The PDK used here is IHP SG13G2 with a modified .lib file: the timing, capacitance and power values were changed, while the .lef, .gds and wire RC files are unchanged. All results below are for the modified .lib, and differ from what the original PDK gives.

===== src/rtl/wb_arbiter_pkg.sv =====
// Shared widths and types for the register-file write-port arbiter.
package wb_pkg;

    localparam int XLEN   = 32;
    localparam int REG_AW = 5;

    typedef struct packed {
        logic              we;
        logic [REG_AW-1:0] rd;
        logic [XLEN-1:0]   data;
    } wb_req_t;

    typedef enum logic [1:0] {
        SRC_NONE,
        SRC_W,
        SRC_BUF,
        SRC_BYP
    } wb_src_e;

endpackage


===== src/rtl/wb_arbiter_if.sv =====
// Write-back side signals: W-stage request, load return, decode sources, and register-file port.
interface wb_arbiter_if;

    logic                       RegWE_W;
    logic [wb_pkg::REG_AW-1:0]  A4_W;
    logic [wb_pkg::XLEN-1:0]    Result_W;
    logic                       LoadValid;
    logic [wb_pkg::REG_AW-1:0]  LoadRd;
    logic [wb_pkg::XLEN-1:0]    ReadData;
    logic [wb_pkg::REG_AW-1:0]  Rs1_D;
    logic [wb_pkg::REG_AW-1:0]  Rs2_D;
    logic                       RegWE_WB;
    logic [wb_pkg::REG_AW-1:0]  A4_WB;
    logic [wb_pkg::XLEN-1:0]    WD_WB;
    logic                       Stall;
    logic                       Hazard;
    logic                       Overflow;

    modport master (
        output RegWE_W, A4_W, Result_W, LoadValid, LoadRd, ReadData, Rs1_D, Rs2_D,
        input  RegWE_WB, A4_WB, WD_WB, Stall, Hazard, Overflow
    );

    modport slave (
        input  RegWE_W, A4_W, Result_W, LoadValid, LoadRd, ReadData, Rs1_D, Rs2_D,
        output RegWE_WB, A4_WB, WD_WB, Stall, Hazard, Overflow
    );

endinterface


===== src/rtl/wb_arbiter_fifo.sv =====
// Circular buffer of late loads; entries can be killed by rd and searched for live rd matches.
module wb_fifo
    import wb_pkg::*;
#(
    parameter int DEPTH = 2
)(
    input  logic                         clk,
    input  logic                         reset,
    input  logic                         push,
    input  logic [REG_AW-1:0]            push_rd,
    input  logic [XLEN-1:0]              push_data,
    input  logic                         pop,
    input  logic                         kill_en,
    input  logic [REG_AW-1:0]            kill_rd,
    input  logic [REG_AW-1:0]            match_a,
    input  logic [REG_AW-1:0]            match_b,
    output logic                         head_live,
    output logic [REG_AW-1:0]            head_rd,
    output logic [XLEN-1:0]              head_data,
    output logic [$clog2(DEPTH+1)-1:0]   count,
    output logic                         hit_a,
    output logic                         hit_b
);

    localparam int PW = $clog2(DEPTH);
    localparam int CW = $clog2(DEPTH + 1);

    logic [DEPTH-1:0]  live;
    logic [REG_AW-1:0] rd_q   [DEPTH];
    logic [XLEN-1:0]   data_q [DEPTH];
    logic [PW-1:0]     head;
    logic [PW-1:0]     tail;

    // Popped slots drop their live bit so the match search never needs the occupancy window.
    always_ff @(posedge clk or negedge reset) begin
        if (!reset) begin
            live  <= '0;
            head  <= '0;
            tail  <= '0;
            count <= '0;
            for (int i = 0; i < DEPTH; i++) rd_q[i] <= '0;
        end else begin
            for (int i = 0; i < DEPTH; i++) begin
                if (kill_en && rd_q[i] == kill_rd) live[i] <= 1'b0;
            end
            if (pop) begin
                live[head] <= 1'b0;
                head       <= head + PW'(1);
            end
            if (push) begin
                live[tail] <= 1'b1;
                rd_q[tail] <= push_rd;
                tail       <= tail + PW'(1);
            end
            if (push && !pop)      count <= count + CW'(1);
            else if (pop && !push) count <= count - CW'(1);
        end
    end

    always_ff @(posedge clk) begin
        if (push) data_q[tail] <= push_data;
    end

    assign head_live = live[head];
    assign head_rd   = rd_q[head];
    assign head_data = data_q[head];

    always_comb begin
        hit_a = 1'b0;
        hit_b = 1'b0;
        for (int i = 0; i < DEPTH; i++) begin
            if (live[i] && rd_q[i] == match_a) hit_a = 1'b1;
            if (live[i] && rd_q[i] == match_b) hit_b = 1'b1;
        end
    end

endmodule


===== src/rtl/wb_arbiter.sv =====
// Register-file write-port arbiter: W stage first, then buffered late loads, then load bypass.
module wb_arbiter
    import wb_pkg::*;
#(
    parameter int DEPTH = 2
)(
    input  logic         clk,
    input  logic         reset,
    wb_arbiter_if.slave  bus
);

    localparam int CW = $clog2(DEPTH + 1);
    localparam logic [CW-1:0] FULL     = CW'(DEPTH);
    localparam logic [CW-1:0] STALL_AT = CW'(DEPTH - 1);

    logic              w_req;
    logic              load_ok;
    logic              pop;
    logic              push_want;
    logic              push;
    logic              ovf_set;
    logic              head_live;
    logic [REG_AW-1:0] head_rd;
    logic [XLEN-1:0]   head_data;
    logic [CW-1:0]     count;
    logic              hit_a;
    logic              hit_b;
    logic              overflow_q;
    wb_src_e           src;
    wb_req_t           sel;
    wb_req_t           out_q;

    assign w_req   = bus.RegWE_W && (bus.A4_W != '0);
    // A load racing a W write to the same rd is older, so it must never land.
    assign load_ok = bus.LoadValid && (bus.LoadRd != '0) && !(w_req && bus.LoadRd == bus.A4_W);

    always_comb begin
        src = SRC_NONE;
        if (w_req)              src = SRC_W;
        else if (count != '0)   src = SRC_BUF;
        else if (load_ok)       src = SRC_BYP;
    end

    always_comb begin
        sel = '0;
        unique case (src)
            SRC_W:   sel = '{we: 1'b1, rd: bus.A4_W, data: bus.Result_W};
            SRC_BUF: if (head_live) sel = '{we: 1'b1, rd: head_rd, data: head_data};
            SRC_BYP: sel = '{we: 1'b1, rd: bus.LoadRd, data: bus.ReadData};
            default: sel = '0;
        endcase
    end

    assign pop       = (src == SRC_BUF);
    assign push_want = load_ok && (src != SRC_BYP);
    assign push      = push_want && ((count != FULL) || pop);
    assign ovf_set   = push_want && (count == FULL) && !pop;

    wb_fifo #(.DEPTH(DEPTH)) u_fifo (
        .clk       (clk),
        .reset     (reset),
        .push      (push),
        .push_rd   (bus.LoadRd),
        .push_data (bus.ReadData),
        .pop       (pop),
        .kill_en   (w_req),
        .kill_rd   (bus.A4_W),
        .match_a   (bus.Rs1_D),
        .match_b   (bus.Rs2_D),
        .head_live (head_live),
        .head_rd   (head_rd),
        .head_data (head_data),
        .count     (count),
        .hit_a     (hit_a),
        .hit_b     (hit_b)
    );

    always_ff @(posedge clk or negedge reset) begin
        if (!reset) begin
            out_q      <= '0;
            overflow_q <= 1'b0;
        end else begin
            out_q <= sel;
            if (ovf_set) overflow_q <= 1'b1;
        end
    end

    assign bus.RegWE_WB = out_q.we;
    assign bus.A4_WB    = out_q.rd;
    assign bus.WD_WB    = out_q.data;
    assign bus.Overflow = overflow_q;
    assign bus.Stall    = (count >= STALL_AT);
    assign bus.Hazard   = ((bus.Rs1_D != '0) && (hit_a || (bus.LoadValid && bus.LoadRd == bus.Rs1_D))) ||
                          ((bus.Rs2_D != '0) && (hit_b || (bus.LoadValid && bus.LoadRd == bus.Rs2_D)));

endmodule


===== src/flat_wrapper.sv =====
// flat-port wrapper written by rule: the top's interface ports become plain ports
module wb_arbiter_flat import wb_pkg::*;
#(
    parameter int DEPTH = 2
)
  (clk, reset, bus_RegWE_W, bus_A4_W, bus_Result_W, bus_LoadValid, bus_LoadRd, bus_ReadData, bus_Rs1_D, bus_Rs2_D, bus_RegWE_WB, bus_A4_WB, bus_WD_WB, bus_Stall, bus_Hazard, bus_Overflow);
  wb_arbiter_if bus_i ();
  input  logic clk;
  input  logic reset;
  input wire logic [$bits(bus_i.RegWE_W)-1:0] bus_RegWE_W;
  input wire logic [$bits(bus_i.A4_W)-1:0] bus_A4_W;
  input wire logic [$bits(bus_i.Result_W)-1:0] bus_Result_W;
  input wire logic [$bits(bus_i.LoadValid)-1:0] bus_LoadValid;
  input wire logic [$bits(bus_i.LoadRd)-1:0] bus_LoadRd;
  input wire logic [$bits(bus_i.ReadData)-1:0] bus_ReadData;
  input wire logic [$bits(bus_i.Rs1_D)-1:0] bus_Rs1_D;
  input wire logic [$bits(bus_i.Rs2_D)-1:0] bus_Rs2_D;
  output wire logic [$bits(bus_i.RegWE_WB)-1:0] bus_RegWE_WB;
  output wire logic [$bits(bus_i.A4_WB)-1:0] bus_A4_WB;
  output wire logic [$bits(bus_i.WD_WB)-1:0] bus_WD_WB;
  output wire logic [$bits(bus_i.Stall)-1:0] bus_Stall;
  output wire logic [$bits(bus_i.Hazard)-1:0] bus_Hazard;
  output wire logic [$bits(bus_i.Overflow)-1:0] bus_Overflow;
  assign bus_i.RegWE_W = bus_RegWE_W;
  assign bus_i.A4_W = bus_A4_W;
  assign bus_i.Result_W = bus_Result_W;
  assign bus_i.LoadValid = bus_LoadValid;
  assign bus_i.LoadRd = bus_LoadRd;
  assign bus_i.ReadData = bus_ReadData;
  assign bus_i.Rs1_D = bus_Rs1_D;
  assign bus_i.Rs2_D = bus_Rs2_D;
  assign bus_RegWE_WB = bus_i.RegWE_WB;
  assign bus_A4_WB = bus_i.A4_WB;
  assign bus_WD_WB = bus_i.WD_WB;
  assign bus_Stall = bus_i.Stall;
  assign bus_Hazard = bus_i.Hazard;
  assign bus_Overflow = bus_i.Overflow;
  wb_arbiter #(.DEPTH(DEPTH)) u_core (.clk(clk), .reset(reset), .bus(bus_i));
endmodule

===== config.mk =====
export PLATFORM = ihp-sg13g2
export DESIGN_NAME = wb_arbiter_flat
export DESIGN_NICKNAME = d
export VERILOG_FILES = /design/src/rtl/wb_arbiter_pkg.sv /design/src/rtl/wb_arbiter_if.sv /design/src/rtl/wb_arbiter_fifo.sv /design/src/rtl/wb_arbiter.sv /design/src/flat_wrapper.sv
export SDC_FILE = /design/constraint.sdc
export NUM_CORES = 1
export LEC_CHECK = 0
export BUFFER_PORTS_ARGS = -buffer_cell sg13g2_buf_1
export CAP_MARGIN = 10
export CORE_AREA = 18 18 133 193
export DETAILED_ROUTE_END_ITERATION = 16
export DIE_AREA = 0 0 151 211
export HOLD_SLACK_MARGIN = 0.15
export LIB_FILES = /design/modified/sg13g2_stdcell_typ_1p20V_25C.lib
export PLACE_DENSITY = 0.8
export REMOVE_ABC_BUFFERS = 1
export SYNTH_ARGS = -nofsm -noshare
export SYNTH_HDL_FRONTEND = slang
export SYNTH_SLANG_ARGS = --single-unit

===== constraint.sdc =====
create_clock -name clk -period 1.3 [get_ports clk]
set_input_delay 0.13 -clock clk [delete_from_list [all_inputs] [get_ports clk]]
set_output_delay 0.13 -clock clk [all_outputs]
set_load 0.01 [all_outputs]

===== ihp-sg13g2_excerpts/config.mk =====
# From ihp-sg13g2/config.mk (excerpt)
# A value set with ?= is a default, which the design's own settings replace.
export DONT_USE_CELLS += \
sg13g2_lgcp_1 \
sg13g2_sighold \
sg13g2_slgcp_1 \
sg13g2_dfrbp_2
export CORE_MARGIN ?= 17.5
export PLACE_DENSITY ?= 0.65
export MIN_ROUTING_LAYER    ?= Metal2
export MAX_ROUTING_LAYER    ?= Metal5

===== ihp-sg13g2_excerpts/tech.lef =====
# From ihp-sg13g2/lef/sg13g2_tech.lef (excerpt)
LAYER Metal1
  TYPE ROUTING ;
  DIRECTION HORIZONTAL ;
  PITCH 0.42 ;
  WIDTH 0.16 ;
END Metal1
LAYER Metal2
  TYPE ROUTING ;
  DIRECTION VERTICAL ;
  PITCH 0.48 ;
  WIDTH 0.20 ;
END Metal2
LAYER Metal3
  TYPE ROUTING ;
  DIRECTION HORIZONTAL ;
  PITCH 0.42 ;
  WIDTH 0.20 ;
END Metal3
LAYER Metal4
  TYPE ROUTING ;
  DIRECTION VERTICAL ;
  PITCH 0.48 ;
  WIDTH 0.20 ;
END Metal4
LAYER Metal5
  TYPE ROUTING ;
  DIRECTION HORIZONTAL ;
  PITCH 0.42 ;
  WIDTH 0.20 ;
END Metal5
# From ihp-sg13g2/lef/sg13g2_stdcell.lef (excerpt)
SITE CoreSite
  CLASS CORE ;
  SIZE 0.48 BY 3.78 ;
END CoreSite

===== ihp-sg13g2_excerpts/setRC.tcl =====
# From ihp-sg13g2/setRC.tcl (excerpt)
# Resistance in kohm and capacitance in pF, per um of wire. Final timing uses extracted values instead.
set_layer_rc -layer Metal2 -resistance 2.53519E-03 -capacitance 1.69121E-04
set_layer_rc -layer Metal3 -resistance 1.54329E-03 -capacitance 1.82832E-04
set_layer_rc -layer Metal4 -resistance 6.31424E-04 -capacitance 1.66454E-04
set_layer_rc -layer Metal5 -resistance 6.84051E-04 -capacitance 8.57431E-05
set_wire_rc -signal -resistance 2.07259E-03 -capacitance 1.73072E-04
set_wire_rc -clock -resistance 2.48603E-03 -capacitance 1.44812E-04

===== ihp-sg13g2_excerpts/modified/cells.lib =====
/* modified .lib (not the original values) */
/* An excerpt, not the whole library; the values are the modified ones that the flow read. Cells:
   for some kinds of gate, the type with the most total area after synthesis of run 1. It also
   covers part of the worst setup path after synthesis of run 1. Delay tables are given for some
   arcs of that path, cut to the rows and columns near its slews and loads. Of an arc's conditions,
   only those that set its delay on the path are kept. Further tables are examples, with their first
   few index points only. Everything else is left out. */
/* /design/modified/sg13g2_stdcell_typ_1p20V_25C.lib (modified) */
library (sg13g2_stdcell_typ_1p20V_25C) {
  delay_model : table_lookup;
  capacitive_load_unit (1,pf);
  leakage_power_unit : "1pW";
  time_unit : "1ns";
  voltage_unit : "1V";
  nom_voltage : 1.2;
  power_lut_template (POWER_7x7ds1) {
    variable_1 : input_transition_time;
    variable_2 : total_output_net_capacitance;
  }
  lu_table_template (TIMING_DELAY_7x7ds1) {
    variable_1 : input_net_transition;
    variable_2 : total_output_net_capacitance;
  }
  power_lut_template (passive_POWER_7x1ds1) {
    variable_1 : input_transition_time;
  }
  cell (sg13g2_a22oi_1) {
    area : 10.8486;
    cell_leakage_power : 183.302;
    pin (Y) {
      direction : "output";
      function : "!((A1*A2)+(B1*B2))";
      timing () {
        related_pin : "A1";
        timing_sense : negative_unate;
        timing_type : combinational;
        cell_rise (TIMING_DELAY_7x7ds1) {
          index_1 ("0.0186, 0.0966");
          index_2 ("0.001, 0.0234");
          values ( \
            "0.0486678, 0.166995", \
            "0.0738252, 0.19697" \
          );
        }
      }
    }
    pin (A1) {
      direction : "input";
      capacitance : 0.00406573;
    }
    pin (A2) {
      direction : "input";
      capacitance : 0.00405535;
    }
    pin (B1) {
      direction : "input";
      capacitance : 0.00397961;
    }
    pin (B2) {
      direction : "input";
      capacitance : 0.00395016;
    }
  }
  cell (sg13g2_and2_1) {
    area : 9.072;
    cell_leakage_power : 118.345;
    pin (X) {
      direction : "output";
      function : "(A*B)";
      timing () {
        related_pin : "A";
        timing_sense : positive_unate;
        timing_type : combinational;
        cell_rise (TIMING_DELAY_7x7ds1) {
          index_1 ("0.0186, 0.0966, 0.174");
          index_2 ("0.001, 0.0234, 0.039");
          values ( \
            "0.0689494, 0.140485, 0.185936", \
            "0.102427, 0.174975, 0.220347", \
            "0.124395, 0.197803, 0.24341" \
          );
        }
      }
    }
    pin (A) {
      direction : "input";
      capacitance : 0.00378841;
    }
    pin (B) {
      direction : "input";
      capacitance : 0.00377882;
    }
  }
  cell (sg13g2_buf_4) {
    area : 14.5152;
    pin (X) {
      direction : "output";
      function : "A";
      timing () {
        related_pin : "A";
        timing_sense : positive_unate;
        timing_type : combinational;
        cell_fall (TIMING_DELAY_7x7ds1) {
          index_1 ("0.0186, 0.0966");
          index_2 ("0.001, 0.0936");
          values ( \
            "0.0611957, 0.124113", \
            "0.0978482, 0.161754" \
          );
        }
      }
    }
    pin (A) {
      direction : "input";
      capacitance : 0.00529407;
    }
  }
  cell (sg13g2_buf_8) {
    area : 23.5872;
    cell_leakage_power : 761.959;
    pin (X) {
      direction : "output";
      function : "A";
    }
    pin (A) {
      direction : "input";
      capacitance : 0.0122491;
    }
  }
  cell (sg13g2_dfrbpq_1) {
    area : 48.9888;
    cell_leakage_power : 847.457;
    pin (Q) {
      direction : "output";
      function : "IQ";
      timing () {
        related_pin : "CLK";
        timing_sense : non_unate;
        timing_type : rising_edge;
        cell_rise (TIMING_DELAY_7x7ds1) {
          index_1 ("0.0186, 0.0966");
          index_2 ("0.001, 0.0234");
          values ( \
            "0.126613, 0.17946", \
            "0.157045, 0.210359" \
          );
        }
      }
    }
    pin (CLK) {
      direction : "input";
      capacitance : 0.00332362;
      internal_power () {
        rise_power (passive_POWER_7x1ds1) {
          index_1 ("0.0186, 0.0966, 0.174");
          values ( \
            "0.0079537, 0.00767556, 0.00769457" \
          );
        }
      }
    }
    pin (D) {
      direction : "input";
      capacitance : 0.00170354;
    }
    pin (RESET_B) {
      direction : "input";
      capacitance : 0.00610399;
    }
    ff (IQ,IQN) {
      clear : "RESET_B'";
      clocked_on : "CLK";
      next_state : "D";
    }
  }
  cell (sg13g2_inv_1) {
    area : 5.4432;
    cell_leakage_power : 57.9629;
    pin (Y) {
      direction : "output";
      function : "!(A)";
      timing () {
        related_pin : "A";
        timing_sense : negative_unate;
        timing_type : combinational;
        cell_rise (TIMING_DELAY_7x7ds1) {
          index_1 ("0.0186, 0.0966");
          index_2 ("0.001, 0.0234");
          values ( \
            "0.0201534, 0.083199", \
            "0.0390367, 0.124831" \
          );
        }
      }
    }
    pin (A) {
      direction : "input";
      capacitance : 0.00412913;
    }
  }
  cell (sg13g2_mux2_1) {
    area : 18.144;
    cell_leakage_power : 455.727;
    pin (X) {
      direction : "output";
      function : "(!S*A0)+(S*A1)";
      timing () {
        related_pin : "S";
        timing_sense : negative_unate;
        timing_type : combinational;
        when : "(A0 * !A1)";
        cell_fall (TIMING_DELAY_7x7ds1) {
          index_1 ("0.0186, 0.0966, 0.174");
          index_2 ("0.001, 0.0234");
          values ( \
            "0.134449, 0.198543", \
            "0.166832, 0.230857", \
            "0.187468, 0.251378" \
          );
        }
      }
      internal_power () {
        related_pin : "S";
        rise_power (POWER_7x7ds1) {
          index_1 ("0.0186, 0.0966");
          index_2 ("0.001, 0.0234");
          values ( \
            "0.00971214, 0.0101194", \
            "0.00961441, 0.010001" \
          );
        }
      }
    }
    pin (A0) {
      direction : "input";
      capacitance : 0.00297519;
    }
    pin (A1) {
      direction : "input";
      capacitance : 0.00308653;
    }
    pin (S) {
      direction : "input";
      capacitance : 0.00540383;
    }
  }
  cell (sg13g2_nand3_1) {
    area : 9.072;
    cell_leakage_power : 81.9537;
    pin (Y) {
      direction : "output";
      function : "!(A*B*C)";
    }
    pin (A) {
      direction : "input";
      capacitance : 0.00394528;
    }
    pin (B) {
      direction : "input";
      capacitance : 0.004123;
    }
    pin (C) {
      direction : "input";
      capacitance : 0.00408146;
    }
  }
  cell (sg13g2_nand4_1) {
    area : 10.8864;
    pin (Y) {
      direction : "output";
      function : "!(A*B*C*D)";
      timing () {
        related_pin : "A";
        timing_sense : negative_unate;
        timing_type : combinational;
        cell_fall (TIMING_DELAY_7x7ds1) {
          index_1 ("0.0186, 0.0966");
          index_2 ("0.001, 0.0234, 0.039");
          values ( \
            "0.0588565, 0.243296, 0.369476", \
            "0.0857823, 0.277586, 0.404239" \
          );
        }
      }
    }
    pin (A) {
      direction : "input";
      capacitance : 0.00393331;
    }
    pin (B) {
      direction : "input";
      capacitance : 0.00412417;
    }
    pin (C) {
      direction : "input";
      capacitance : 0.00414983;
    }
    pin (D) {
      direction : "input";
      capacitance : 0.0041091;
    }
  }
  cell (sg13g2_nor3_2) {
    area : 16.3296;
    pin (Y) {
      direction : "output";
      function : "!(A+B+C)";
      timing () {
        related_pin : "A";
        timing_sense : negative_unate;
        timing_type : combinational;
        cell_rise (TIMING_DELAY_7x7ds1) {
          index_1 ("0.0186, 0.0966, 0.174");
          index_2 ("0.001, 0.0468");
          values ( \
            "0.037703, 0.148237", \
            "0.0512408, 0.16301", \
            "0.0592785, 0.174748" \
          );
        }
      }
      timing () {
        related_pin : "B";
        timing_sense : negative_unate;
        timing_type : combinational;
        cell_rise (TIMING_DELAY_7x7ds1) {
          index_1 ("0.174, 0.3294");
          index_2 ("0.001, 0.0468");
          values ( \
            "0.0560547, 0.175324", \
            "0.0657812, 0.202325" \
          );
        }
      }
    }
    pin (A) {
      direction : "input";
      capacitance : 0.00627806;
    }
    pin (B) {
      direction : "input";
      capacitance : 0.00626946;
    }
    pin (C) {
      direction : "input";
      capacitance : 0.00607332;
    }
  }
  cell (sg13g2_nor4_1) {
    area : 10.8864;
    cell_leakage_power : 190.545;
    pin (Y) {
      direction : "output";
      function : "!(A+B+C+D)";
    }
    pin (A) {
      direction : "input";
      capacitance : 0.00325556;
    }
    pin (B) {
      direction : "input";
      capacitance : 0.00327327;
    }
    pin (C) {
      direction : "input";
      capacitance : 0.00323984;
    }
    pin (D) {
      direction : "input";
      capacitance : 0.00308752;
    }
  }
  cell (sg13g2_o21ai_1) {
    area : 9.072;
    cell_leakage_power : 195.026;
    pin (Y) {
      direction : "output";
      function : "!((A1+A2)*B1)";
      timing () {
        related_pin : "A1";
        timing_sense : negative_unate;
        timing_type : combinational;
        cell_rise (TIMING_DELAY_7x7ds1) {
          index_1 ("0.0186, 0.0966, 0.174");
          index_2 ("0.001, 0.0234");
          values ( \
            "0.0507995, 0.169957", \
            "0.0724647, 0.194584", \
            "0.0865518, 0.215661" \
          );
        }
      }
    }
    pin (A1) {
      direction : "input";
      capacitance : 0.00451788;
    }
    pin (A2) {
      direction : "input";
      capacitance : 0.0044764;
    }
    pin (B1) {
      direction : "input";
      capacitance : 0.0043009;
    }
  }
  cell (sg13g2_or3_1) {
    area : 12.7008;
    cell_leakage_power : 207.269;
    pin (X) {
      direction : "output";
      function : "(A+B+C)";
      timing () {
        related_pin : "A";
        timing_sense : positive_unate;
        timing_type : combinational;
        cell_rise (TIMING_DELAY_7x7ds1) {
          index_1 ("0.0186, 0.0966");
          index_2 ("0.001, 0.0234, 0.039");
          values ( \
            "0.035506, 0.0727084, 0.0967489", \
            "0.0579931, 0.0954124, 0.119431" \
          );
        }
      }
    }
    pin (A) {
      direction : "input";
      capacitance : 0.00264611;
    }
    pin (B) {
      direction : "input";
      capacitance : 0.00257818;
    }
    pin (C) {
      direction : "input";
      capacitance : 0.00245114;
    }
  }
  cell (sg13g2_tiehi) {
    area : 7.2576;
    cell_leakage_power : 82.4539;
    pin (L_HI) {
      direction : "output";
      function : "1";
    }
  }
  cell (sg13g2_xor2_1) {
    area : 14.5152;
    cell_leakage_power : 197.754;
    pin (X) {
      direction : "output";
      function : "(A^B)";
      timing () {
        related_pin : "A";
        timing_sense : non_unate;
        timing_type : combinational;
        cell_rise (TIMING_DELAY_7x7ds1) {
          index_1 ("0.0186, 0.0966");
          index_2 ("0.001, 0.0234");
          values ( \
            "0.0399338, 0.129654", \
            "0.0593909, 0.152162" \
          );
        }
      }
      internal_power () {
        related_pin : "B";
        rise_power (POWER_7x7ds1) {
          index_1 ("0.0186, 0.0966");
          index_2 ("0.001, 0.0234, 0.039");
          values ( \
            "0.00638253, 0.00600645, 0.00581203", \
            "0.00575661, 0.00570675, 0.00558112" \
          );
        }
      }
    }
    pin (A) {
      direction : "input";
      capacitance : 0.00608999;
    }
    pin (B) {
      direction : "input";
      capacitance : 0.00544375;
    }
  }
}

Results with the modified .lib:
# [The excerpt's cells in the synthesized netlist of run 1]
[synth_cells_by_type] lib_cell="dfrbpq_1" n=119 total_area_um2=5829.7
[synth_cells_by_type] lib_cell="mux2_1" n=111 total_area_um2=2014.0
[synth_cells_by_type] lib_cell="xor2_1" n=30 total_area_um2=435.5
[synth_cells_by_type] lib_cell="a22oi_1" n=40 total_area_um2=433.9
[synth_cells_by_type] lib_cell="o21ai_1" n=42 total_area_um2=381.0
[synth_cells_by_type] lib_cell="inv_1" n=42 total_area_um2=228.6
[synth_cells_by_type] lib_cell="buf_8" n=5 total_area_um2=117.9
[synth_cells_by_type] lib_cell="nand3_1" n=10 total_area_um2=90.7
[synth_cells_by_type] lib_cell="nor4_1" n=8 total_area_um2=87.1
[synth_cells_by_type] lib_cell="buf_4" n=4 total_area_um2=58.1
[synth_cells_by_type] lib_cell="nor3_2" n=3 total_area_um2=49.0
[synth_cells_by_type] lib_cell="or3_1" n=3 total_area_um2=38.1
[synth_cells_by_type] lib_cell="and2_1" n=4 total_area_um2=36.3
[synth_cells_by_type] lib_cell="nand4_1" n=2 total_area_um2=21.8
[synth_cells_by_type] lib_cell="tiehi" n=1 total_area_um2=7.3
[synth_cells_by_type] lib_cell="other types (15)" n=75 total_area_um2=787.4
[synth_cells_by_type] lib_cell="all cells" n=499 total_area_um2=10616.4

# [Slew, load and delay along the worst setup path after synthesis of run 1]
# No wires, ideal clock.
[synth_launch] kind="input port to flip-flop" port_arrival_ns=0.1300
[synth_arcs] lib_cell="buf_4" arc="A->X" edges="fall->fall" in_slew_ns=0.0000 fanout=6 load_cap_pF=0.0344 cell_delay_ns=0.0750 out_arrival_ns=0.2050
[synth_arcs] lib_cell="nor3_2" arc="A->Y" edges="fall->rise" in_slew_ns=0.0394 fanout=5 load_cap_pF=0.0191 cell_delay_ns=0.0852 out_arrival_ns=0.2902
[synth_arcs] lib_cell="nand3b_1" arc="A_N->Y" edges="rise->rise" in_slew_ns=0.0836 fanout=1 load_cap_pF=0.0040 cell_delay_ns=0.0942 out_arrival_ns=0.3844
[synth_arcs] lib_cell="nand4_1" arc="A->Y" edges="rise->fall" in_slew_ns=0.0452 fanout=3 load_cap_pF=0.0169 cell_delay_ns=0.2011 out_arrival_ns=0.5854
[synth_arcs] lib_cell="nor3_2" arc="B->Y" edges="fall->rise" in_slew_ns=0.2244 fanout=3 load_cap_pF=0.0235 cell_delay_ns=0.1205 out_arrival_ns=0.7060
[synth_arcs] lib_cell="buf_8" arc="A->X" edges="rise->rise" in_slew_ns=0.1066 fanout=10 load_cap_pF=0.0615 cell_delay_ns=0.1186 out_arrival_ns=0.8246
[synth_arcs] lib_cell="buf_8" arc="A->X" edges="rise->rise" in_slew_ns=0.0459 fanout=10 load_cap_pF=0.0503 cell_delay_ns=0.0867 out_arrival_ns=0.9113
[synth_arcs] lib_cell="mux2_1" arc="S->X" edges="rise->fall" in_slew_ns=0.0385 fanout=1 load_cap_pF=0.0017 cell_delay_ns=0.1447 out_arrival_ns=1.0560
[synth_capture] arrival_ns=1.0560 required_time_ns=1.2008 path_slack_ns=0.1448

Results with the modified .lib:
==> impl_metrics.py, run 1 <==
metrics = {
    "worst_hold_path": {
        "min_from": "bus_A4_W[4]",
        "min_path_type": "primary input to register",
    },
    "route": {
        "post_drt_wl_per_cell_um": 29.7,
        "firstDrtPassIters": 5,
        "drt_iter0_markers": 339,
        "vias": 5234,
        "routed_wl_mm": 25.9,
        "drc": 0,
        "ant_nets": 0,
        "viasPerCell": 6.00,
    },
    "setup_path": {
        "r2r_start": "u_core.u_fifo.count[1]",
        "worstPathArrival_ns": 1.19,
        "setup.worst_path.start_class": "register",
        "path_max_fanout": 5,
        "worstPathRequired_ns": 1.17,
        "critPathKind": "register to primary output",
        "startpoint": "u_core.u_fifo.rd_q[6]",
        "end_kind": "primary output",
    },
    "global_routing": {
        "grt_usage_pct": 11.1,
        "grt_pass1_vias": 5471,
        "grt_max_degree": 17,
        "antenna_found_initial": 0,
        "grt_first_pass_wirelength_mm": 39.4,
        "overflow": 0,
    },
    "clock_tree": {
        "cts-root-buf": "buf_8",
        "clock_sinks": 119,
        "clk_path_buf_depth": 3,
        "clk_latency_ns": 0.42,
        "clk_pin_slew_worst_paths_ns": 0.02,
        "cts-htree-levels": 5,
        "cts_tree": "done",
        "cts_buffers": 49,
    },
    "yosys": {
        "synth_compound_gate_area_share_pct": 8.87,
        "ys_seq_area_share_pct": 54.9,
        "ys_seq_elements": 119,
        "syn_avg_cell_area_um2": 21.3,
        "synth_comb_area_leader": "multiplexers",
        "synth_cells": 499,
        "synthFlopType": "dfrbpq_1",
        "ys_types": 30,
        "yosysWarningCount": 1,
        "synthSimpleGateAreaFrac_pct": 5.35,
        "netlist_area_mm2": 0.0106,
        "synth-xor-area-share_pct": 6.29,
        "synth_mux_area_share_pct": 19.0,
    },
    "power": {
        "p_leak_nw": 623,
        "vdd_drop_max_v": 0.0123,
        "power.density_mw_per_mm2": 1040,
    },
    "timing": {
        "finalClockSkew_ns": 0.00967,
        "rsz0062_at_grt": "yes",
        "max_freq_mhz": 758,
        "hold_viol": 0,
        "min_period_over_period_pct": 101,
        "post-route-min-period_ns": 1.32,
        "setup_ws_ns": -0.0191,
        "drv_slew": 0,
        "fin_setup_tns_ns": -0.0191,
        "drv_fanout": 1,
        "worst_pin_slew_ns": 0.279,
        "slew_headroom_pct": 88.9,
        "setup_viol": 1,
    },
    "place": {
        "hpwl_mm": 18.0,
        "io_buffer_count": 128,
        "place_congestion": 0.514,
    },
    "outcome": {
        "violations": "fanout limit, setup timing",
        "status": "finished with violations",
    },
    "layout": {
        "post-route-util_pct": 77.0,
        "antenna_cells": 0,
        "synthToLayoutAreaGrowth_pct": 44.7,
        "drive_above_1_share_pct": 12.3,
        "nFillCells": 701,
        "fin_nets": 953,
    },
    "floorplan": {
        "coreArea_mm2": 0.0199,
        "die_area_mm2": 0.0319,
        "taps": 0,
        "die_w_um": 151,
        "initial_core_util_pct": 53.2,
        "num_rows": 46,
        "fp.dieH_um": 211,
        "ios": 129,
    },
    "job": {
        "maxCapViolCount": 0,
    },
}
[metrics by stage]
step           setup slack [ns]  std cells  area (um^2)  power (mW)  hold slack (ns)
6_report                -0.0191        872        15400        16.0            0.154
3_5_place_dp            -0.0822        729        12300        9.85            0.242
5_1_grt                 -0.0886        872        15400        16.6            0.165
2_1_floorplan            -0.597        530        10700        8.41            0.209
3_3_place_gp            -0.0392        728        12300        9.65            0.237
4_1_cts                 0.00118        871        15300        15.8            0.168
[worst max-delay path: stages (launching register included)]
cell	delay, ns
dfrbpq_1	0.19
xor2_1	0.08
nor4_1	0.11
nand3_1	0.11
nand3_1	0.08
a21o_1	0.12
buf_2	0.09
[layout make-up]
type | count | area (um^2) | area share, %
Tie cell | 64 | 464 | 3.02
Multi-Input combinational cell | 305 | 4220 | 27.4
Inverter | 42 | 229 | 1.49
Sequential cell | 119 | 5850 | 38.0
Clock buffer | 58 | 1590 | 10.3
Timing Repair Buffer | 284 | 3020 | 19.7
[flip-flops by register name, indices dropped and copies added, names as in the netlist]
signal                flops
u_core.u_fifo.head        1
u_core.u_fifo.count       2
u_core.u_fifo.tail        1
u_core.bus.A4_WB          5
u_core.u_fifo.data_q     64
u_core.bus.RegWE_WB       1
u_core.u_fifo.rd_q       10
u_core.bus.WD_WB         32
u_core.bus.Overflow       1
u_core.u_fifo.live        2
[timing repair]
action | CTS | global route
hold buffers | 82 | 0
endpoints found under the setup margin | 4 | 72
setup buffers | 2 | 1
pin swaps | 2 | 1
gates resized for setup | 11 | 6
endpoints found under the hold margin | 115 | 0
[report_power, final]
part / total [mW] / switching [mW] / internal [mW]
combinational: 4.32 / 1.94 / 2.38
clock: 5.76 / 1.81 / 3.95
sequential: 5.91 / 0.740 / 5.17
total: 16.0 / 4.49 / 11.5
[cell usage after synthesis (all sizes together), types with 4 or more instances]
master	n	area, um^2
a21o	6	76.2
a21oi	4	36.3
a22oi	40	434
and2	4	36.3
buf	32	359
dfrbpq	119	5830
inv	42	229
mux2	111	2010
nand2b	4	36.3
nand3	10	90.7
nor3	8	94.3
nor4	8	87.1
o21ai	42	381
xnor2	16	232
xor2	30	435
[cell usage in the layout, fill, tap and decap left out]
| cell type | instances |
|---|---|
| a21o_1 | 6 |
| a21oi_1 | 3 |
| a21oi_2 | 1 |
| a221oi_1 | 1 |
| a22oi_1 | 40 |
| and2_1 | 4 |
| and4_1 | 2 |
| buf_1 | 168 |
| buf_16 | 16 |
| buf_2 | 31 |
| buf_4 | 2 |
| buf_8 | 43 |
| dfrbpq_1 | 110 |
| dfrbpq_2 | 9 |
| dlygate4sd3_1 | 82 |
| inv_1 | 42 |
| mux2_1 | 111 |
| nand2_1 | 3 |
| nand2b_1 | 4 |
| nand3_1 | 10 |
| nand3b_1 | 2 |
| nand4_1 | 2 |
| nor2_1 | 3 |
| nor2b_1 | 3 |
| nor3_1 | 4 |
| nor3_2 | 4 |
| nor4_1 | 7 |
| nor4_2 | 1 |
| o21ai_1 | 42 |
| or2_1 | 1 |
| or3_1 | 3 |
| or4_1 | 2 |
| tiehi | 64 |
| xnor2_1 | 16 |
| xor2_1 | 30 |
[path summary, 6_finish.rpt]
kind	slack, ns	cells past startpoint	end
setup / recovery	-0.02	6	bus_Hazard
hold / removal	0.15	5	u_core.bus.RegWE_WB
setup reg to reg	0.11	9	u_core.bus.WD_WB[21]
hold reg to reg	0.24	1	u_core.bus.Overflow
max in group asynchronous	0.45	4	u_core.bus.WD_WB[0]
min in group asynchronous	0.43	2	u_core.bus.WD_WB[6]
[per-layer routing]
metal / part of all wire (%) / track usage [%] / wire length [um] / vias up
Metal5: 0.085 / 0 / 22 / -
Metal4: 7.5 / 1.03 / 1940 / 4
Metal2: 56 / 30.5 / 14500 / 2417
Metal1: - / - / - / 2540
Metal3: 36 / 14.3 / 9470 / 273
[cell families (layout without fill, tap and decap cells)]
| group | count (synthesis) | count (layout) |
|---|---|---|
| AO/OA/AOI/OAI | 93 | 93 |
| XOR/XNOR | 46 | 46 |
| buffers and inverters | 74 | 384 |
| flip-flops | 119 | 119 |
| multiplexers | 111 | 111 |
| other | 1 | 64 |
| AND/OR/NAND/NOR | 55 | 55 |
(Power assumes the default switching activity.)
==> run 2: changes to the inputs <==
CORE_AREA = 18 18 136 197   (was 18 18 133 193)
DIE_AREA = 0 0 154 215   (was 0 0 151 211)
PLACE_DENSITY = 0.77   (was 0.8)
Results with the modified .lib:
==> run 2 against run 1 <==
The flow finishes with violations (fanout limit). Cell area grew 0.65%. Register-to-register slack lost 0.02 ns. Worst hold slack barely moved. Sequential share of layout area down 0.25 points. Sequential power is 0.7% higher. Non-clock buffer count is 3 higher. Combinational power increased by 2%. Die area is 3.9% higher.
==> impl_metrics.py, run 2 (same netlist as run 1, synthesis figures left out) <==
metrics = {
    "power": {
        "pwr-share-clk_pct": 35.6,
        "p_seq_share_pct": 37.0,
        "p_total_mw": 16.1,
        "p_sw_mw": 4.48,
        "vdd_drop_max_v": 0.0142,
        "p_sw_share_pct": 27.9,
        "power.density_mw_per_mm2": 1040,
        "power.internal_mw": 11.6,
        "p_leak_nw": 695,
        "p_comb_share_pct": 27.4,
    },
    "setup_path": {
        "worst_r2r_path_depth": 7,
        "r2r_end": "u_core.bus.WD_WB[20]",
        "startpoint": "u_core.u_fifo.rd_q[9]",
        "cp_num_cells": 6,
        "crit_buf_inv": 1,
        "crit_path_top_delay_cell": "dfrbpq_2",
        "cp_common_cell": "a22oi_1",
        "setup.worst_path.start_class": "register",
        "crit_chain": "xnor2_1, and2_1, a22oi_1, a22oi_1, a21o_1, buf_2",
        "reg2reg_slack_ns": 0.09,
        "path_max_fanout": 5,
        "r2r_start": "u_core.u_fifo.count[0]",
        "cp_top_family": "compound AO/OA/AOI/OAI gates",
        "worstPathArrival_ns": 1.15,
        "end_kind": "primary output",
        "max_stage_delay_ns": 0.19,
        "cp-endpoint": "bus_Hazard",
        "critPathKind": "register to primary output",
        "worstPathRequired_ns": 1.17,
    },
    "clock_tree": {
        "clock_sinks": 119,
        "cts_buffers": 49,
        "cts-root-buf": "buf_8",
        "clk_pin_slew_worst_paths_ns": 0.03,
        "cts-htree-levels": 5,
        "clk_path_buf_depth": 3,
        "cts_tree": "done",
        "clk_latency_ns": 0.42,
    },
    "route": {
        "viasPerCell": 5.89,
        "routed_wl_mm": 25.2,
        "vias": 5153,
        "ant_nets": 0,
        "post_drt_wl_per_cell_um": 28.8,
        "drc": 0,
        "firstDrtPassIters": 4,
        "drt_iter0_markers": 262,
    },
    "place": {
        "dpl-instance-area_mm2": 0.0124,
        "dp_cells": 726,
        "pre_cts_slack_ns": 0.0500,
        "hpwl_mm": 17.5,
        "place_congestion": 0.527,
        "io_buffer_count": 128,
    },
    "layout": {
        "final_cell_mix": "buf_1, mux2_1, dfrbpq_1, dlygate4sd3_1, tiehi",
        "largest_register": "u_core.u_fifo.data_q",
        "final_cell_area_mm2": 0.0155,
        "antenna_cells": 0,
        "synthToLayoutAreaGrowth_pct": 45.6,
        "final_cells": 875,
        "final_common_cell": "buf_1",
        "fin_nets": 956,
        "post-route-util_pct": 74.0,
        "largest_reg_flops": 64,
        "drive_above_1_share_pct": 12.6,
    },
    "floorplan": {
        "coreArea_mm2": 0.0209,
        "taps": 0,
        "initial_core_util_pct": 50.8,
        "die_area_mm2": 0.0331,
        "ios": 129,
        "die_w_um": 154,
        "num_rows": 47,
        "fp.dieH_um": 215,
    },
    "job": {
        "maxCapViolCount": 0,
    },
    "timing": {
        "rsz0062_at_grt": "yes",
        "fin_hold_ws_ns": 0.154,
        "post-route-min-period_ns": 1.28,
        "drv_slew": 0,
        "max_freq_mhz": 783,
        "worst_pin_slew_ns": 0.338,
        "finalClockSkew_ns": 0.00958,
        "setup_ws_ns": 0.0223,
        "hold_viol": 0,
        "drv_fanout": 1,
        "fin_setup_tns_ns": 0,
        "slew_headroom_pct": 86.5,
        "setup_viol": 0,
        "min_period_over_period_pct": 98.3,
    },
    "outcome": {
        "status": "finished with violations",
        "violations": "fanout limit",
    },
    "worst_hold_path": {
        "min_path_type": "primary input to async pin",
    },
    "global_routing": {
        "grt_max_degree": 17,
        "grt_first_pass_wirelength_mm": 38.1,
        "overflow": 0,
        "grt_usage_pct": 10.3,
        "antenna_found_initial": 0,
        "grt_pass1_vias": 5318,
    },
}
[run 2: cell count changes in the layout (fill, tap and decap cells not counted)]
| cell | change |
|---|---|
| buf_8 | +4 |
| nor4_2 | +1 |
| buf_1 | +1 |
| nor4_1 | -1 |
| buf_2 | -3 |
| buf_4 | +1 |
[run 2: worst min-delay path by stage]
stage	startpoint	to	slack, ns	cells after the start
after global placement	u_core.bus.Overflow	u_core.bus.Overflow	0.25	1
after CTS	bus_LoadRd[0]	u_core.bus.A4_WB[0]	0.15	4
final	reset	u_core.u_fifo.head	0.15	1
after global routing	bus_LoadRd[4]	u_core.u_fifo.rd_q[9]	0.16	3
after detailed placement	u_core.bus.Overflow	u_core.bus.Overflow	0.25	1
after floorplan	reset	u_core.bus.A4_WB[0]	0.21	0
[run 2: what timing repair did]
| action | CTS | global route |
|---|---|---|
| gates resized for setup | 6 | 11 |
| pin swaps | 2 | 4 |
| hold buffers | 81 | 1 |
| setup buffers | 5 | 4 |
| endpoints found under the hold margin | 110 | 1 |
| gates cloned | 0 | 0 |
| endpoints found under the setup margin | 1 | 2 |
[run 2: area by class of cell]
class | count | area, um^2
Sequential cell | 119 | 5850
Fill cell | 792 | 5430
Multi-Input combinational cell | 305 | 4230
Timing Repair Buffer | 287 | 3110
Clock buffer | 58 | 1590
Tie cell | 64 | 464
Inverter | 42 | 229
[run 2: worst register-to-register path: cells and delay by family (launching register included)]
| family | cells | stage delay, ns |
|---|---|---|
| AOI/OAI and AO/OA | 2 | 0.14 |
| buffers and inverters | 3 | 0.59 |
| DFF | 1 | 0.20 |
| and+or+nand+nor | 2 | 0.20 |
[run 2: power by group through the flow]
stage	Combinational, mW	Clock [mW]	Sequential (mW)
after floorplan	2.58	0	5.83
after global placement	3.88	0	5.86
after detailed placement	4.01	0	5.94
after CTS	4.28	5.75	5.92
after global routing	4.74	5.96	6.06
final	4.40	5.73	5.95
[run 2: routing by layer]
layer   share of wire [%]  global-route usage (%)  vias to the layer above  routed length, um
Metal2                 55                    28.2                     2346              13900
Metal1                  -                       -                     2546                  -
Metal3                 37                    13.6                      261               9240
Metal4                8.3                    1.50                        0               2080
Metal5                  0                       0                        -                  0
==> run 3: changes to the inputs <==
CELL_PAD_IN_SITES_DETAIL_PLACEMENT = 1   (was default)
CELL_PAD_IN_SITES_GLOBAL_PLACEMENT = 1   (was default)
CORE_AREA = 18 18 144 209   (was 18 18 136 197)
DIE_AREA = 0 0 162 227   (was 0 0 154 215)
PLACE_DENSITY = default   (was 0.77)
PLACE_DENSITY_LB_ADDON = 0.1   (was default)
Results with the modified .lib:
==> run 3 against run 2 <==
The flow finishes with violations (fanout limit, setup timing). Power is 1.2% higher. Routed wire length grew 8.5%. Register-to-register slack is essentially flat.
==> impl_metrics.py, run 3 (same netlist as run 1, synthesis figures left out) <==
metrics = {
    "layout": {
        "final_cell_area_mm2": 0.0156,
        "drive_above_1_share_pct": 13.7,
        "antenna_cells": 0,
        "synthToLayoutAreaGrowth_pct": 47.1,
        "largest_reg_flops": 64,
        "fin_nets": 964,
        "final_cell_mix": "buf_1, mux2_1, dfrbpq_1, dlygate4sd3_1, tiehi",
        "largest_register": "u_core.u_fifo.data_q",
        "final_common_cell": "buf_1",
    },
    "timing": {
        "finalClockSkew_ns": 0.0111,
        "hold_viol": 0,
        "drv_fanout": 1,
        "max_freq_mhz": 735,
        "rsz0062_at_grt": "yes",
        "fin_setup_tns_ns": -0.0609,
        "worst_pin_slew_ns": 0.293,
        "drv_slew": 0,
        "slew_headroom_pct": 88.3,
        "setup_ws_ns": -0.0609,
        "setup_viol": 1,
        "post-route-min-period_ns": 1.36,
        "min_period_over_period_pct": 105,
    },
    "place": {
        "hpwl_mm": 19.2,
        "io_buffer_count": 128,
        "place_congestion": 0.566,
        "dpl-instance-area_mm2": 0.0126,
    },
    "clock_tree": {
        "cts-htree-levels": 5,
        "cts_tree": "done",
        "clock_sinks": 119,
        "clk_pin_slew_worst_paths_ns": 0.03,
        "cts_buffers": 49,
        "clk_latency_ns": 0.42,
        "cts-root-buf": "buf_8",
        "clk_path_buf_depth": 3,
    },
    "setup_path": {
        "critPathKind": "register to primary output",
        "path_max_fanout": 3,
        "worstPathRequired_ns": 1.17,
        "end_kind": "primary output",
        "setup.worst_path.start_class": "register",
        "worstPathArrival_ns": 1.23,
        "worst_r2r_path_depth": 8,
    },
    "floorplan": {
        "fp.dieH_um": 227,
        "num_rows": 50,
        "coreArea_mm2": 0.0238,
        "initial_core_util_pct": 44.7,
        "die_w_um": 162,
        "die_area_mm2": 0.0368,
        "taps": 0,
        "ios": 129,
    },
    "route": {
        "firstDrtPassIters": 4,
        "metal4_length_um": 535,
        "viasPerCell": 5.72,
        "ant_nets": 0,
        "routed_wl_mm": 27.3,
        "wl_metal2_mm": 16.0,
        "post_drt_wl_per_cell_um": 31.0,
        "drc": 0,
        "wl_metal3_mm": 10.8,
        "drt_iter0_markers": 226,
        "vias": 5051,
    },
    "power": {
        "vdd_drop_max_v": 0.0192,
        "power.density_mw_per_mm2": 1040,
        "p_leak_nw": 788,
    },
    "global_routing": {
        "grt_usage_pct": 9.99,
        "grt_max_degree": 17,
        "antenna_found_initial": 0,
        "grt_first_pass_wirelength_mm": 40.9,
        "grt_pass1_vias": 5516,
        "overflow": 0,
    },
    "worst_hold_path": {
        "min_path_type": "primary input to register",
        "hold_depth": 4,
    },
    "job": {
        "maxCapViolCount": 0,
    },
    "outcome": {
        "violations": "fanout limit, setup timing",
        "status": "finished with violations",
    },
}
==> run 3: cell count changes in the layout (fill, tap and decap cells not counted), sizes merged <==
cell         before  now
buf             263  276
dlygate4sd3      82   77
==> run 3: metrics by stage <==
| stage | setup WS, ns | instances | utilization [%] | hold WS [ns] | power, mW |
|---|---|---|---|---|---|
| floorplan | -0.597 | 530 | - | 0.209 | 8.41 |
| global placement | 0.0214 | 728 | 52.8 | 0.235 | 9.91 |
| detailed placement | -0.0144 | 728 | 52.8 | 0.235 | 10.1 |
| CTS | 0.00113 | 874 | 65.3 | 0.151 | 16.2 |
| global route | -0.0989 | 883 | 65.7 | 0.155 | 17.0 |
| finish | -0.0609 | 883 | 65.7 | 0.166 | 16.3 |
==> run 3: worst paths after layout <==
check | slack [ns] | end | from
max in group asynchronous | 0.51 | u_core.bus.WD_WB[9] | reset
worst max register to register | 0.09 | u_core.u_fifo.data_q[0][26] | u_core.u_fifo.count[0]
worst max-delay path | -0.06 | bus_Hazard | u_core.u_fifo.rd_q[1]
worst min-delay path | 0.17 | u_core.bus.RegWE_WB | bus_LoadRd[4]
min in group asynchronous | 0.44 | u_core.bus.WD_WB[17] | reset
worst min register to register | 0.25 | u_core.bus.Overflow | u_core.bus.Overflow
==> run 3: report_power, final <==
part / switching, mW / internal (mW) / total, mW
Clock: 1.83 / 3.95 / 5.78
Sequential: 0.689 / 5.18 / 5.86
Combinational: 2.06 / 2.57 / 4.63
Total: 4.58 / 11.7 / 16.3
==> run 3: cell type report <==
type | instances | area [um^2]
multi-input cells | 305 | 4250
clock buffers | 58 | 1590
repair buffers | 295 | 3250
fillers | 1400 | 8140
inverters | 42 | 229
tie cells | 64 | 464
flip-flops and latches | 119 | 5850
==> run 3: worst max-delay path: stages, from the launching register on <==
cell	delay (ns)
dfrbpq_2	0.17
xor2_1	0.08
nor4_1	0.12
nand3_1	0.16
nand3_1	0.09
a21o_1	0.11
buf_2	0.09
==> run 3: repair_timing <==
action | in CTS | in global routing
endpoints found under the hold margin | 110 | 0
gates resized for setup | 12 | 7
pin swaps | 4 | 7
hold buffers | 77 | 0
setup endpoints to repair | 1 | 51
setup buffers | 11 | 9
==> run 3: metal layers <==
layer / vias up / part of all wire, % / global-route usage (%)
Metal1: 2561 / - / -
Metal3: 76 / 39 / 13.9
Metal5: - / 0 / 0
Metal2: 2414 / 59 / 27.6
Metal4: 0 / 2.0 / 0
